$ cat config.mk
export PLATFORM = asap7
export DESIGN_NAME = hazard_control_unit
export DESIGN_NICKNAME = d
export VERILOG_FILES = /design/src/rtl/rv32i_pipe_pkg.sv /design/src/rtl/load_use_detect.sv /design/src/rtl/hazard_control_unit.sv
export SDC_FILE = /design/constraint.sdc
export NUM_CORES = 1
export LEC_CHECK = 0
export BUFFER_PORTS_ARGS = -buffer_cell BUFx2_ASAP7_75t_R
export CORE_MARGIN = 1
export CORE_UTILIZATION = 55
export CORNER = WC
export CTS_BUF_LIST = BUFx16f_ASAP7_75t_R
export DETAILED_ROUTE_END_ITERATION = 6
export PLACE_DENSITY_LB_ADDON = 0.15
export REMOVE_ABC_BUFFERS = 1
export SYNTH_ARGS = -nofsm -noshare
export SYNTH_HDL_FRONTEND = slang
export SYNTH_SLANG_ARGS = --single-unit
$ cat constraint.sdc
# times in ps, capacitances in fF
create_clock -name clk -period 710 [get_ports clk]
set_input_delay 106.5 -clock clk [delete_from_list [all_inputs] [get_ports clk]]
set_output_delay 106.5 -clock clk [all_outputs]
set_load 1 [all_outputs]
$ cat src/rtl/rv32i_pipe_pkg.sv
// Shared pipeline definitions: register-address width, x0, and the hazard FSM states.
package rv32i_pipe_pkg;

    localparam int unsigned REG_ADDR_W = 5;
    localparam logic [REG_ADDR_W-1:0] REG_X0 = '0;

    // Width of the internal stall/flush down-counter (parameters are limited to 1..15).
    localparam int unsigned HCU_CNT_W = 4;

    typedef enum logic [1:0] {
        RUN        = 2'd0,
        LOAD_STALL = 2'd1,
        FLUSH      = 2'd2,
        MEM_WAIT   = 2'd3
    } hcu_state_e;

endpackage

$ cat src/rtl/load_use_detect.sv
// Combinational load-use comparator between the ID instruction's sources and the ID/EX load target.
module load_use_detect
    import rv32i_pipe_pkg::*;
(
    input  logic [REG_ADDR_W-1:0] ifid_rs1,
    input  logic [REG_ADDR_W-1:0] ifid_rs2,
    input  logic                  rs1_used,
    input  logic                  rs2_used,
    input  logic                  idex_mem_read,
    input  logic [REG_ADDR_W-1:0] idex_rd,
    output logic                  load_use_c
);

    logic rs1_hit;
    logic rs2_hit;

    assign rs1_hit    = rs1_used && (ifid_rs1 == idex_rd);
    assign rs2_hit    = rs2_used && (ifid_rs2 == idex_rd);
    // x0 is hardwired to zero, so a load targeting it never creates a dependency.
    assign load_use_c = idex_mem_read && (idex_rd != REG_X0) && (rs1_hit || rs2_hit);

endmodule

$ cat src/rtl/hazard_control_unit.sv
// Pipeline hazard controller: load-use stalls, mispredict flushes and data-memory freezes,
// with stall-cycle and flush-event performance counters.
module hazard_control_unit
    import rv32i_pipe_pkg::*;
#(
    parameter int unsigned LOAD_USE_STALLS = 1,
    parameter int unsigned FLUSH_CYCLES    = 1,
    parameter int unsigned CNT_W           = 32
) (
    input  logic                  clk,
    input  logic                  rst,
    input  logic [REG_ADDR_W-1:0] ifid_rs1,
    input  logic [REG_ADDR_W-1:0] ifid_rs2,
    input  logic                  rs1_used,
    input  logic                  rs2_used,
    input  logic                  idex_mem_read,
    input  logic [REG_ADDR_W-1:0] idex_rd,
    input  logic                  branch_mispredict,
    input  logic                  mem_busy,
    output logic                  pc_en,
    output logic                  ifid_en,
    output logic                  ifid_flush,
    output logic                  idex_en,
    output logic                  idex_bubble,
    output logic                  exmem_en,
    output logic [CNT_W-1:0]      stall_cycles,
    output logic [CNT_W-1:0]      flush_events
);

    localparam logic [HCU_CNT_W-1:0] LS_RELOAD = HCU_CNT_W'(LOAD_USE_STALLS - 1);
    localparam logic [HCU_CNT_W-1:0] FL_RELOAD = HCU_CNT_W'(FLUSH_CYCLES - 1);

    hcu_state_e           state_q, state_d;
    logic [HCU_CNT_W-1:0] cnt_q, cnt_d;
    logic [CNT_W-1:0]     stall_q, flush_q;
    logic                 flush_accept;
    logic                 luh;

    load_use_detect u_luh (
        .ifid_rs1      (ifid_rs1),
        .ifid_rs2      (ifid_rs2),
        .rs1_used      (rs1_used),
        .rs2_used      (rs2_used),
        .idex_mem_read (idex_mem_read),
        .idex_rd       (idex_rd),
        .load_use_c    (luh)
    );

    // Next-state and stage-control decode; priority is mem_busy > mispredict > load-use.
    always_comb begin
        state_d      = state_q;
        cnt_d        = cnt_q;
        flush_accept = 1'b0;
        pc_en        = 1'b1;
        ifid_en      = 1'b1;
        ifid_flush   = 1'b0;
        idex_en      = 1'b1;
        idex_bubble  = 1'b0;
        exmem_en     = 1'b1;

        if (mem_busy) begin
            pc_en    = 1'b0;
            ifid_en  = 1'b0;
            idex_en  = 1'b0;
            exmem_en = 1'b0;
            if (state_q == RUN) state_d = MEM_WAIT;
        end else if (branch_mispredict) begin
            ifid_flush   = 1'b1;
            idex_bubble  = 1'b1;
            flush_accept = 1'b1;
            if (FLUSH_CYCLES > 1) begin
                state_d = FLUSH;
                cnt_d   = FL_RELOAD;
            end else begin
                state_d = RUN;
            end
        end else begin
            unique case (state_q)
                FLUSH: begin
                    ifid_flush  = 1'b1;
                    idex_bubble = 1'b1;
                    cnt_d       = cnt_q - HCU_CNT_W'(1);
                    if (cnt_q <= HCU_CNT_W'(1)) state_d = RUN;
                end
                LOAD_STALL: begin
                    pc_en       = 1'b0;
                    ifid_en     = 1'b0;
                    idex_bubble = 1'b1;
                    cnt_d       = cnt_q - HCU_CNT_W'(1);
                    if (cnt_q <= HCU_CNT_W'(1)) state_d = RUN;
                end
                default: begin
                    state_d = RUN;
                    if (luh) begin
                        pc_en       = 1'b0;
                        ifid_en     = 1'b0;
                        idex_bubble = 1'b1;
                        if (LOAD_USE_STALLS > 1) begin
                            state_d = LOAD_STALL;
                            cnt_d   = LS_RELOAD;
                        end
                    end
                end
            endcase
        end

        // Hold every stage and inject NOPs while reset is asserted.
        if (!rst) begin
            pc_en       = 1'b0;
            ifid_en     = 1'b0;
            idex_en     = 1'b0;
            exmem_en    = 1'b0;
            ifid_flush  = 1'b1;
            idex_bubble = 1'b1;
        end
    end

    always_ff @(posedge clk or negedge rst) begin
        if (!rst) begin
            state_q <= RUN;
            cnt_q   <= '0;
            stall_q <= '0;
            flush_q <= '0;
        end else begin
            state_q <= state_d;
            cnt_q   <= cnt_d;
            if (!pc_en)       stall_q <= stall_q + CNT_W'(1);
            if (flush_accept) flush_q <= flush_q + CNT_W'(1);
        end
    end

    assign stall_cycles = stall_q;
    assign flush_events = flush_q;

endmodule
; ---- Word level (Yosys, flattened, before mapping)
; Index checks and enable logic that the tools add are counted.
[op_classes]
n_addsub = 3
magnitude_cmp = 1
eq_ne = 6
n_mux = 23
n_bitwise = 2
reduce_logical = 10
[ops]
columns = cell, n
row1 = adder 32 x 1 -> 32 bit (second input constant), 2
row2 = two-way mux 1 bit, 17
row3 = == test 5 bit, 2
row4 = two-way mux 2 bit, 5
row5 = nonzero test 5 bit, 1
row6 = <= comparator 4 x 1 -> 1 bit (second input constant), 1
row7 = logical AND 1 bit, 4
row8 = inequality test 4 x 1 -> 1 bit (second input constant), 1
row9 = subtractor 4 x 1 -> 4 bit (second input constant), 1
row10 = AND reduction 3 bit, 1
row11 = == test 2 x 1 -> 1 bit (second input constant), 1
row12 = == test 2 bit (second input constant), 1
row13 = logical NOT 2 bit, 1
row14 = inequality test 2 x 1 -> 1 bit (second input constant), 1
row15 = NOT 1 bit, 2
row16 = one-hot mux 1 bit (2 select lines), 1
row17 = AND reduction 2 bit, 1
row18 = OR reduction 2 bit, 1
row19 = logical OR 1 bit, 1
[word_totals]
regBits = 70
in_bits = 22
output_inout_bits = 70

; ---- Depth between registers and ports, before layout
; Gate-level depths: netlist of run 1.
[logic_depth]
ltp_word = 9
depth_mapped = 9

; ---- Hierarchy
; From an unflattened synthesis of run 1, not the netlist that was laid out.
[unflattened]
hier_cells = 309
hier_area_um2 = 48.187
[by_module_without_submodules]
columns = module, n_inst, cells_each, area_per_inst_um2
row1 = hazard_control_unit, 1, 292, 45.810
row2 = load_use_detect, 1, 17, 2.377

; ---- Worst setup path before layout of run 1
; Ideal clock, no wire load.
[synth_timing]
path_type = register to register
from = reg stall_q[1] (netlist: stall_cycles[1])
to = reg stall_q[18] (netlist: stall_cycles[18])
setup_time_ps = 33.9
t_arrival_ps = 570.4
t_required_ps = 676.1
setup_slack_ps = 105.8
stages_incl_launch_ff = 8
n_path_buf = 0
cell_sequence = DFFASRHQNx1 > OR5x1 > OR5x1 > OR3x1 > OR5x1 > OR4x1 > OAI21x1 > AND2x2
[synth_between]
elab_chain_cells = 1
[synth_rtl]
columns = element, line
row1 = from (decl), hazard_control_unit.sv:35  ; logic [CNT_W-1:0] stall_q, flush_q;
row2 = from (signal assigned), hazard_control_unit.sv:127  ; if (!pc_en) stall_q <= stall_q + CNT_W'(1);
row3 = adder 32 x 1 -> 32 bit, hazard_control_unit.sv:127
; No other way between the ends.
; A chain may end at the register's enable or synchronous reset.

; ---- Worst setup path in the final report of run 1
; Ends and elaborated chain as after synthesis.

==> results.tsv, run 1 <==
stage	metric	value	unit
layout	final-stage net count	502	
detailed_routing	M4 WL	102	µm
cts	clock-pin slew on the worst setup and hold paths	14	ps
placement	Buffers on Ports	91	
timing	Max-slew headroom	0.354	
setup_path	Critical Path RT	740	ps
pwr	Power Dens Cells	4640	nW/µm²
cts	worst skew pair latency	65	ps
setup_path	R2R Path End	stall_cycles[18]	
timing	worst setup margin	77.1	ps
layout	# diodes	0	
timing	hold_ws	92.2	ps
logic_synthesis	Avg Synthesized Cell Area	0.153	µm²
setup_path	r2r setup slk	77	ps
detailed_routing	Total Wirelength	865	µm
timing	Worst Skew	5.73	ps
timing	Max Freq	1580	MHz
detailed_routing	First DRT Iteration DRCs	85	
cts	CTS tree	done	
logic_synthesis	Cell Area, Synth	48.7	µm²
pwr	Lkg Pwr	0.603	µW
timing	Fin. Hold Viols	0	
detailed_routing	drt drc	0	
setup_path	crit path cell chain	OR5x1, OR5x1, OR3x1, OR5x1, OR4x1, OAI21x1, AND2x2	
logic_synthesis	Yosys cell types	23	
grt	GRT Residual Overflow	0	
placement	Inst Count DP	537	
layout	Filler Cells Inserted	476	
logic_synthesis	synthesized instance count	318	
detailed_routing	post-DR wirelength/cell	1.56	µm
detailed_routing	Vias	3296	
logic_synthesis	synth warn	1	
detailed_routing	Via density	5.96	
outcome	run status	complete, no violations	
setup_path	crit path kind	reg -> reg	
timing	Final Setup Violations	0	
run	max cap viols	0	
placement	dpl hpwl	663	µm
cts	H-tree level count	3	
setup_path	worst endpoint data arrival time	663	ps
cts	hold buffers post-CTS	0	
placement	Post-Place Cell Area	60.0	µm²
hold_path	Hold Crit Depth	1	
setup_path	Most common cell on crit path	OR5x1	
setup_path	reg2reg path depth	7	
timing	RSZ-0062 raised after global routing	no	
layout	design area	63.3	µm²
timing	Slew @ Worst Pin	207	ps
grt	number of global-route vias before repair	3259	
cts	CTS Root Cell	BUFx16f	
detailed_routing	M3 Routed Length	413	µm
cts	Clock Tree Buf Depth	2	
setup_path	Max FO, Critical Path	7	
grt	GRT Total Usage	0.0850	
logic_synthesis	post-synthesis sequential area ratio	0.498	
setup_path	Slowest-stage cell, CP	DFFASRHQNx1	
die	starting density of the core	0.568	
timing	crit path time final	633	ps
hold_path	hold path endpoint	stall_cycles[27]	
cts	clk sink count	64	
logic_synthesis	Synth Register Bits	64	
timing	Slew Viols, Final	0	
setup_path	max incr delay on CP	115	ps
die	FP Rows	34	
cts	CTS resizes	0	
setup_path	crit end category	flip-flop	
setup_path	CP startpoint kind	flip-flop	
die	die area	130	µm²
hold_path	Hold Path Class	reg -> reg	
die	Die Y	11.4	µm
timing	Fin Setup TNS	0	ps
layout	Final Non-Filler Cells	553	
cts	TritonCTS Buffers	9	
cts	post-CTS setup buffers	0	
grt	largest net degree at the start of global routing	65	
placement	pre-CTS setup slack	66.8	ps
detailed_routing	M2 Wirelength	315	µm
detailed_routing	ANT nets after route	0	
setup_path	reg2reg start	stall_cycles[1]	
placement	Placer Congestion	0.550	
pwr	Max IR drop VDD	0.00204	V
grt	first-pass GRT wire length	1490	µm
die	Core ar.	85.8	µm²
timing	fin crit share	0.891	
layout	synthesis-to-finish area growth	29.9	%
die	IO Count	92	
detailed_routing	DR pass1 iterations	3	
hold_path	hold_sp	stall_cycles[27]	
die	die width	11.4	µm
layout	share of cells above drive strength 1	0.379	
cell type report:
class,count,area (µm²),share of cell area
Clock buffer,9,2.89,0.0456
Multi-Input combinational cell,175,20.8,0.328
Tap cell,68,1.98,0.0313
Clock inverter,7,0.394,0.00622
Tie cell,64,2.80,0.0442
Inverter,71,3.12,0.0493
Sequential cell,64,24.3,0.383
Timing Repair Buffer,95,7.07,0.112
worst max-delay path by stage:
stage | startpoint | end | slack [ps]
floorplan | ifid_rs2[1] | stall_cycles[20] | 66
global placement | branch_mispredict | flush_events[31] | 74
detailed placement | branch_mispredict | flush_events[31] | 67
CTS | stall_cycles[1] | stall_cycles[18] | 79
global route | stall_cycles[1] | stall_cycles[18] | 64
finish | stall_cycles[1] | stall_cycles[18] | 77
registers in the layout, summed over array words and instances, names as in the netlist:
register / cells
flush_events: 32
stall_cycles: 32
placed cells by master, fill, tap and decap left out:
master,n
INVx1,73
OA21x2,2
NOR2x1,11
BUFx5,1
OA211x2,2
INVx3,2
TIEHIx1,64
BUFx3,2
OR5x1,11
BUFx6f,1
AOI21x1,3
AND3x1,1
OAI21x1,10
BUFx16f,9
AOI22x1,4
INVx2,3
BUFx2,91
OR3x1,31
XNOR2x2,54
XNOR2x1,1
DFFASRHQNx1,64
NAND2x1,2
AND4x1,2
OR2x2,6
AO21x1,2
AND2x2,11
OR4x1,21
NOR3x1,1
stage by stage:
step,power (µW),utilization
floorplan,161,-
global placement,188,0.700
detailed placement,189,0.700
CTS,296,0.738
global route,303,0.738
finish,294,0.738
cells in the mapped netlist, drive strengths merged:
library cell,count,area share
OR3,31,0.056
AND2,11,0.020
TIEHI,1,0.00090
XNOR2,55,0.18
BUF,7,0.010
AO21,2,0.0036
AND4,2,0.0042
DFFASRHQN,64,0.50
NAND2,2,0.0036
NOR2,11,0.020
OA21,2,0.0042
NOR3,1,0.0033
OA211,2,0.0048
OAI21,10,0.024
OR5,11,0.026
OR4,21,0.044
AOI21,3,0.0072
AOI22,4,0.012
OR2,6,0.011
INV,71,0.064
AND3,1,0.0018
cell families after synthesis:
| logic type | Yosys count | share of synthesized area |
|---|---|---|
| compound gates | 23 | 0.0557 |
| xor+xnor | 55 | 0.181 |
| simple gates | 97 | 0.189 |
| flops | 64 | 0.498 |
| buf+inv | 78 | 0.0746 |
| other cells | 1 | 0.000898 |
critical path: cells and delay by family (launching register included):
| kind | cells | cell delay, ps |
|---|---|---|
| AO/OA/AOI/OAI | 1 | 19 |
| flip-flops | 1 | 115 |
| AND/OR/NAND/NOR | 6 | 463 |
power by group:
part	internal, µW	switching, µW	leakage, µW
clock network	69.7	36.4	0.0682
registers	95.0	16.9	0.162
logic	43.1	31.9	0.372
per-layer routing:
metal / global-route usage / vias to the layer above / part of all wire
M7: 0 / - / 0
M6: 0 / 0 / 0
M5: 0.0274 / 0 / 0.040
M4: 0.0460 / 52 / 0.12
M3: 0.163 / 184 / 0.48
M2: 0.184 / 1781 / 0.36
M1: - / 1279 / -
No activity file was read; power rests on OpenSTA's default activity.
==> inputs of run 2 (changes only) <==
--- a/config.mk
+++ b/config.mk
@@ -6,8 +6,10 @@
 export NUM_CORES = 1
 export LEC_CHECK = 0
 export BUFFER_PORTS_ARGS = -buffer_cell BUFx2_ASAP7_75t_R
+export CELL_PAD_IN_SITES_DETAIL_PLACEMENT = 0
+export CELL_PAD_IN_SITES_GLOBAL_PLACEMENT = 1
 export CORE_MARGIN = 1
-export CORE_UTILIZATION = 55
+export CORE_UTILIZATION = 43
 export CORNER = WC
 export CTS_BUF_LIST = BUFx16f_ASAP7_75t_R
 export DETAILED_ROUTE_END_ITERATION = 6
==> run 2 against run 1 <==
Against the previous run:
- critical endpoint unchanged
- critical path type unchanged
- non-clock buffer count unchanged
- routed wire length up 0.69%
- worst setup slack worse by 1.5 ps
- cell area up 0.35%
- hold slack worse by 1.4 ps
- die area up 23%
- global-route usage down 1.6 points
- clock skew down 1.4 ps
- final cell count up 1.4%
- highest routed layer unchanged
==> results.tsv, run 2 (same netlist as run 1, synthesis figures left out) <==
stage	metric	value	unit	change
layout	commonest cells after routing, fill and taps aside	BUFx2, INVx1, DFFASRHQNx1, TIEHIx1, XNOR2x2		unchanged
cts	CTS tree	done		unchanged
setup_path	crit path kind	reg -> reg		unchanged
hold_path	Hold Path Class	reg -> reg		unchanged
run	max cap viols	0		unchanged
cts	CTS Root Cell	BUFx16f		unchanged
grt	M3 usage	0.130		was 0.163
die	Core ar.	111	µm²	was 85.8 µm²
grt	GRT Total Usage	0.0687		was 0.0850
grt	M2 Resource Use GR	0.144		was 0.184
setup_path	Max FO, Critical Path	7		unchanged
cts	CTS resizes	0		unchanged
cts	post-CTS setup buffers	0		unchanged
timing	Fin. Hold Viols	0		unchanged
layout	area of the multi-input gates	20.8	µm²	unchanged
die	die area	160	µm²	was 130 µm²
timing	crit path time final	634	ps	was 633 ps
detailed_routing	post-DR wirelength/cell	1.55	µm	was 1.56 µm
pwr	Lkg Pwr	0.603	µW	about the same
detailed_routing	drt drc	0		unchanged
cts	hold buffers post-CTS	0		unchanged
layout	final-stage net count	502		unchanged
grt	GRT Max-Usage Layer	M2		unchanged
timing	Slew Viols, Final	0		unchanged
placement	dpl hpwl	674	µm	was 663 µm
detailed_routing	Total Wirelength	871	µm	was 865 µm
die	IO Count	92		unchanged
detailed_routing	ANT nets after route	0		unchanged
cts	TritonCTS Buffers	9		unchanged
layout	share of cells above drive strength 1	0.379		about the same
timing	Fin Setup TNS	0	ps	unchanged
detailed_routing	Vias	3283		was 3296
detailed_routing	DR pass1 iterations	3		unchanged
cts	worst skew pair latency	64	ps	was 65 ps
pwr	Max IR drop VDD	0.00301	V	was 0.00204 V
timing	Max-slew headroom	0.383		was 0.354
cts	H-tree level count	3		unchanged
grt	M4 Use GR	0.0377		was 0.0460
layout	Filler Cells Inserted	619		was 476
grt	number of global-route vias before repair	3171		was 3259
timing	RSZ-0062 raised after global routing	no		unchanged
layout	synthesis-to-finish area growth	30.4	%	was 29.9%
placement	Buffers on Ports	91		unchanged
layout	register area	24.3	µm²	unchanged
layout	# diodes	0		unchanged
die	FP Rows	39		was 34
cts	clk sink count	64		unchanged
timing	fin crit share	0.894		was 0.891
timing	Final Setup Violations	0		unchanged
setup_path	worst endpoint data arrival time	665	ps	was 663 ps
die	Die Y	12.6	µm	was 11.4 µm
die	die width	12.6	µm	was 11.4 µm
timing	Slew @ Worst Pin	197	ps	was 207 ps
cts	clock-pin slew on the worst setup and hold paths	14	ps	about the same
setup_path	max incr delay on CP	117	ps	was 115 ps
setup_path	CP top delay family	simple AND/OR/NAND/NOR gates		unchanged
setup_path	Slowest-stage cell, CP	DFFASRHQNx1		unchanged
setup_path	CP startpoint kind	flip-flop		unchanged
setup_path	crit end category	flip-flop		unchanged
grt	GRT Residual Overflow	0		unchanged
timing	Max Freq	1580	MHz	about the same
setup_path	Buffers & Inverters on Critical Path	0		unchanged
die	starting density of the core	0.437		was 0.568
outcome	run status	complete, no violations		unchanged
grt	first-pass GRT wire length	1450	µm	was 1490 µm
detailed_routing	Via density	5.85		was 5.96
timing	hold_ws	90.7	ps	was 92.2 ps
cts	Clock Tree Buf Depth	2		unchanged
grt	largest net degree at the start of global routing	65		unchanged
setup_path	crit path cell chain	OR5x1, OR5x1, OR3x1, OR5x1, OR4x1, OAI21x1, AND2x2		unchanged
detailed_routing	First DRT Iteration DRCs	76		was 85
layout	commonest non-fill, non-tap cell in the layout	BUFx2		unchanged
placement	Placer Congestion	0.529		was 0.550
pwr	Power Dens Cells	4590	nW/µm²	was 4640 nW/µm²
timing	Worst Skew	4.35	ps	was 5.73 ps
setup_path	Most common cell on crit path	OR5x1		unchanged
setup_path	Critical Path RT	741	ps	was 740 ps
-- run 2: cell count changes in the layout (fill, tap and decap cells not counted), sizes merged --
cell	before	now
INV	78	76
-- run 2: worst paths after layout --
check	from	endpoint	slack (ps)	depth (start not counted)
worst max-delay path	stall_cycles[1]	stall_cycles[18]	76	7
worst min-delay path	stall_cycles[27]	stall_cycles[27]	91	1
worst max register to register	stall_cycles[1]	stall_cycles[18]	76	7
worst min register to register	stall_cycles[27]	stall_cycles[27]	91	1
max in group asynchronous	rst	flush_events[30]	539	2
min in group asynchronous	rst	stall_cycles[23]	112	2
-- run 2: through the flow --
step                       util  std cells  total power [µW]  setup slack (ps)  area (µm²)
after floorplan               -        374               161              66.4        50.9
after global placement    0.541        547               189              70.7        60.3
after detailed placement  0.541        547               189              63.8        60.3
after CTS                 0.570        561               294              76.8        63.5
after global routing      0.570        561               302              61.3        63.5
final                     0.570        561               291              75.6        63.5
-- run 2: final cells by class --
cell class / count / share of cell area
tap: 78 / 0.0358
timing repair buffer: 95 / 0.112
tie: 64 / 0.0441
multi-input combinational: 175 / 0.327
clock inverter: 5 / 0.00413
clock buffer: 9 / 0.0455
inverter: 71 / 0.0491
sequential: 64 / 0.382
-- run 2: metal layers --
metal	up-vias	wire (µm)
M1	1276	-
M2	1786	335
M3	166	408
M4	55	89
M5	0	37
M6	0	0
M7	-	0
-- run 2: power by group --
part | total (µW) | leakage (µW) | internal, µW | switching (µW)
logic | 75.2 | 0.374 | 43.2 | 31.6
clock network | 104 | 0.0665 | 68.9 | 34.8
registers | 112 | 0.162 | 95.0 | 17.1
total | 291 | 0.603 | 207 | 83.5
==> inputs of run 3 (changes only) <==
--- a/config.mk
+++ b/config.mk
@@ -5,11 +5,12 @@
 export SDC_FILE = /design/constraint.sdc
 export NUM_CORES = 1
 export LEC_CHECK = 0
+export ABC_AREA = 1
 export BUFFER_PORTS_ARGS = -buffer_cell BUFx2_ASAP7_75t_R
 export CELL_PAD_IN_SITES_DETAIL_PLACEMENT = 0
 export CELL_PAD_IN_SITES_GLOBAL_PLACEMENT = 1
 export CORE_MARGIN = 1
-export CORE_UTILIZATION = 43
+export CORE_UTILIZATION = 46
 export CORNER = WC
 export CTS_BUF_LIST = BUFx16f_ASAP7_75t_R
 export DETAILED_ROUTE_END_ITERATION = 6
==> constraint.sdc (replaced) <==
# times in ps, capacitances in fF
create_clock -name clk -period 680 [get_ports clk]
set_input_delay 102 -clock clk [delete_from_list [all_inputs] [get_ports clk]]
set_output_delay 102 -clock clk [all_outputs]
set_load 1 [all_outputs]
==> run 3 against run 2 <==
Against the previous run:
- sequential share of layout area is 7.7 points lower
- die area is 21% higher
- first-iteration DRC count is 5.3% higher
- final cell count is 26% higher
- register-to-register slack better by 150 ps
- clock power is 7% higher
- sequential power hardly changed
- via count is 29% higher
- critical endpoint is now stall_cycles[21]
==> results.tsv, run 3 <==
stage	metric	value	unit	change
logic_synthesis	most numerous cell in the Yosys netlist	INVx1		unchanged
setup_path	CP startpoint kind	primary input		was flip-flop
logic_synthesis	adder-cell area share of the yosys netlist	0		unchanged
setup_path	Buffers & Inverters on Critical Path	2		was 0
timing	Worst Skew	4.71	ps	was 4.35 ps
pwr	Max IR drop VDD	0.00199	V	was 0.00301 V
setup_path	Max FO, Critical Path	28		was 7
detailed_routing	Vias	4238		was 3283
grt	GRT Total Usage	0.0765		was 0.0687
logic_synthesis	ys flop type	DFFASRHQNx1		unchanged
layout	synthesis-to-finish area growth	21.6	%	was 30.4%
setup_path	Slowest-stage cell, CP	BUFx3		was DFFASRHQNx1
logic_synthesis	post-synthesis compound-gate area fraction	0.108		was 0.0557
grt	M2 Resource Use GR	0.162		was 0.144
setup_path	Most common cell on crit path	AOI21x1		was OR5x1
cts	CTS resizes	0		unchanged
layout	design area	79.4	µm²	was 63.5 µm²
timing	Final Setup Violations	0		unchanged
timing	Fin. Hold Viols	0		unchanged
detailed_routing	ANT nets after route	0		unchanged
logic_synthesis	Cell Area, Synth	65.3	µm²	was 48.7 µm²
grt	number of global-route vias before repair	4167		was 3171
grt	M4 Use GR	0.0332		was 0.0377
cts	CTS Root Cell	BUFx16f		unchanged
setup_path	reg2reg path depth	8		was 7
detailed_routing	M4 WL	100	µm	was 89 µm
detailed_routing	M3 Routed Length	574	µm	was 408 µm
detailed_routing	Via density	5.99		was 5.85
placement	Post-Place Cell Area	76.1	µm²	was 60.3 µm²
layout	commonest cells after routing, fill and taps aside	BUFx2, INVx1, DFFASRHQNx1, TIEHIx1, XOR2x2		was BUFx2, INVx1, DFFASRHQNx1, TIEHIx1, XNOR2x2
logic_synthesis	Synth Register Bits	64		unchanged
detailed_routing	DR pass1 iterations	3		unchanged
cts	Clock Tree Buf Depth	2		unchanged
timing	Max Freq	2120	MHz	
setup_path	crit path kind	in -> reg		was reg -> reg
grt	first-pass GRT wire length	1910	µm	was 1450 µm
die	die area	194	µm²	was 160 µm²
logic_synthesis	xor/xnor cell area share of the yosys netlist	0.138		was 0.181
cts	hold buffers post-CTS	0		unchanged
timing	Max-slew headroom	0.272		was 0.383
cts	H-tree level count	3		unchanged
timing	RSZ-0062 raised after global routing	no		unchanged
hold_path	Hold Path Class	reg -> reg		unchanged
setup_path	crit path cell chain	BUFx2, XNOR2x2, AND3x1, NAND2x1, AOI21x1, AOI21x1, BUFx3, NAND2x2, OAI21x1		was OR5x1, OR5x1, OR3x1, OR5x1, OR4x1, OAI21x1, AND2x2
placement	Placer Congestion	0.523		was 0.529
cts	CTS tree	done		unchanged
detailed_routing	drt drc	0		unchanged
logic_synthesis	FFs w/ async S/R, synth	1.00		unchanged
pwr	Power Dens Cells	4370	nW/µm²	was 4590 nW/µm²
die	IO Count	92		unchanged
cts	TritonCTS Buffers	9		unchanged
detailed_routing	First DRT Iteration DRCs	80		was 76
detailed_routing	Total Wirelength	1160	µm	was 871 µm
grt	M3 usage	0.151		was 0.130
pwr	Lkg Pwr	0.792	µW	was 0.603 µW
logic_synthesis	Synth area leaders	DFFASRHQNx1, XOR2x2, OAI21x1		was DFFASRHQNx1, XNOR2x2, INVx1
hold_path	Hold Crit Depth	1		unchanged
placement	Buffers on Ports	91		unchanged
outcome	run status	complete, no violations		unchanged
die	Core ar.	138	µm²	was 111 µm²
timing	Slew Viols, Final	0		unchanged
logic_synthesis	simple-gate share of the synthesized area	0.295		was 0.189
setup_path	worst endpoint data arrival time	495	ps	was 665 ps
logic_synthesis	synth warn	1		unchanged
timing	hold_ws	88.9	ps	was 90.7 ps
layout	# diodes	0		unchanged
die	starting density of the core	0.474		was 0.437
cts	post-CTS setup buffers	0		unchanged
cts	worst skew pair latency	65	ps	was 64 ps
cts	clock-pin slew on the worst setup and hold paths	15	ps	was 14 ps
detailed_routing	post-DR wirelength/cell	1.64	µm	was 1.55 µm
die	die width	13.9	µm	was 12.6 µm
die	Die Y	13.9	µm	was 12.6 µm
timing	fin crit share	0.695		
placement	dpl hpwl	927	µm	was 674 µm
setup_path	CP top delay family	buffers and inverters		was simple AND/OR/NAND/NOR gates
setup_path	crit end category	flip-flop		unchanged
cts	clk sink count	64		unchanged
layout	commonest non-fill, non-tap cell in the layout	BUFx2		unchanged
logic_synthesis	area leader, netlist	DFFASRHQNx1		unchanged
die	FP Rows	43		was 39
logic_synthesis	synthesized instance count	456		was 318
grt	GRT Residual Overflow	0		unchanged
timing	crit path time final	473	ps	
detailed_routing	M2 Wirelength	439	µm	was 335 µm
logic_synthesis	most frequent cells after synthesis	INVx1, DFFASRHQNx1, XOR2x2, NOR2x1, OAI21x1		was INVx1, DFFASRHQNx1, XNOR2x2, OR3x1, OR4x1
setup_path	Levels on crit path	9		was 7
grt	GRT Max-Usage Layer	M2		unchanged
logic_synthesis	Avg Synthesized Cell Area	0.143	µm²	was 0.153 µm²
timing	Slew @ Worst Pin	233	ps	was 197 ps
grt	largest net degree at the start of global routing	65		unchanged
logic_synthesis	largest family of logic cells by synthesized area	simple AND/OR/NAND/NOR gates		unchanged
setup_path	r2r setup slk	223	ps	was 76 ps
logic_synthesis	post-synthesis sequential area ratio	0.371		was 0.498
logic_synthesis	Synth top area share	0.371		was 0.498
setup_path	Critical Path RT	702	ps	was 741 ps
run	max cap viols	0		unchanged
logic_synthesis	Yosys cell types	34		was 23
setup_path	max incr delay on CP	132	ps	was 117 ps
layout	Filler Cells Inserted	784		was 619
layout	share of cells above drive strength 1	0.367		was 0.379
layout	final-stage net count	638		was 502
run 3: cell types whose count changed in the layout (fill, tap and decap cells not counted), moves of 20 or more:
| cell | delta |
|---|---|
| XNOR2x2 | -51 |
| OR3x1 | -26 |
| XOR2x2 | +49 |
| NAND2x1 | +22 |
| OAI21x1 | +29 |
| OR4x1 | -20 |
| AND3x1 | +30 |
| NOR2x1 | +34 |
| NAND2x2 | +31 |
run 3: kinds of logic after synthesis:
logic type,Yosys count
buffers and inverters,99
flip-flops,64
XOR/XNOR,56
other,1
AO/OA/AOI/OAI,61
AND/OR/NAND/NOR,175
run 3: cell type report:
class / count / area (µm²) / area share
inverters: 89 / 4.14 / 0.0521
multi-input cells: 292 / 35.3 / 0.445
well taps: 86 / 2.51 / 0.0316
tie cells: 64 / 2.80 / 0.0353
clock buffers: 9 / 2.89 / 0.0364
flip-flops and latches: 64 / 24.3 / 0.306
clock inverters: 7 / 0.394 / 0.00496
repair buffers: 96 / 7.07 / 0.0891
run 3: layer usage:
layer  vias to the layer above  part of all wire
M3                         182              0.49
M2                        2340              0.38
M4                          54             0.086
M1                        1662                 -
M5                           0             0.040
M6                           0                 0
M7                           -                 0
run 3: path summary, 6_finish.rpt:
check	from	endpoint
max	idex_rd[3]	stall_cycles[21]
min	stall_cycles[22]	stall_cycles[22]
max reg2reg	stall_cycles[0]	stall_cycles[30]
min reg2reg	stall_cycles[22]	stall_cycles[22]
max in group asynchronous	rst	stall_cycles[6]
min in group asynchronous	rst	flush_events[10]
run 3: stage by stage:
| stage | total power [µW] | setup TNS [ps] | setup WS (ps) | instances | util |
|---|---|---|---|---|---|
| 2_1_floorplan | 207 | -9131 | -422 | 509 | - |
| 3_3_place_gp | 237 | 0 | 148 | 691 | 0.552 |
| 3_5_place_dp | 238 | 0 | 143 | 691 | 0.552 |
| 4_1_cts | 351 | 0 | 211 | 707 | 0.576 |
| 5_1_grt | 362 | 0 | 189 | 707 | 0.576 |
| 6_report | 347 | 0 | 207 | 707 | 0.576 |
run 3: report_power, final:
group	internal (µW)	leakage, µW	switching, µW
logic	57.2	0.579	63.3
clock network	72.8	0.0682	38.5
registers	95.6	0.144	19.1
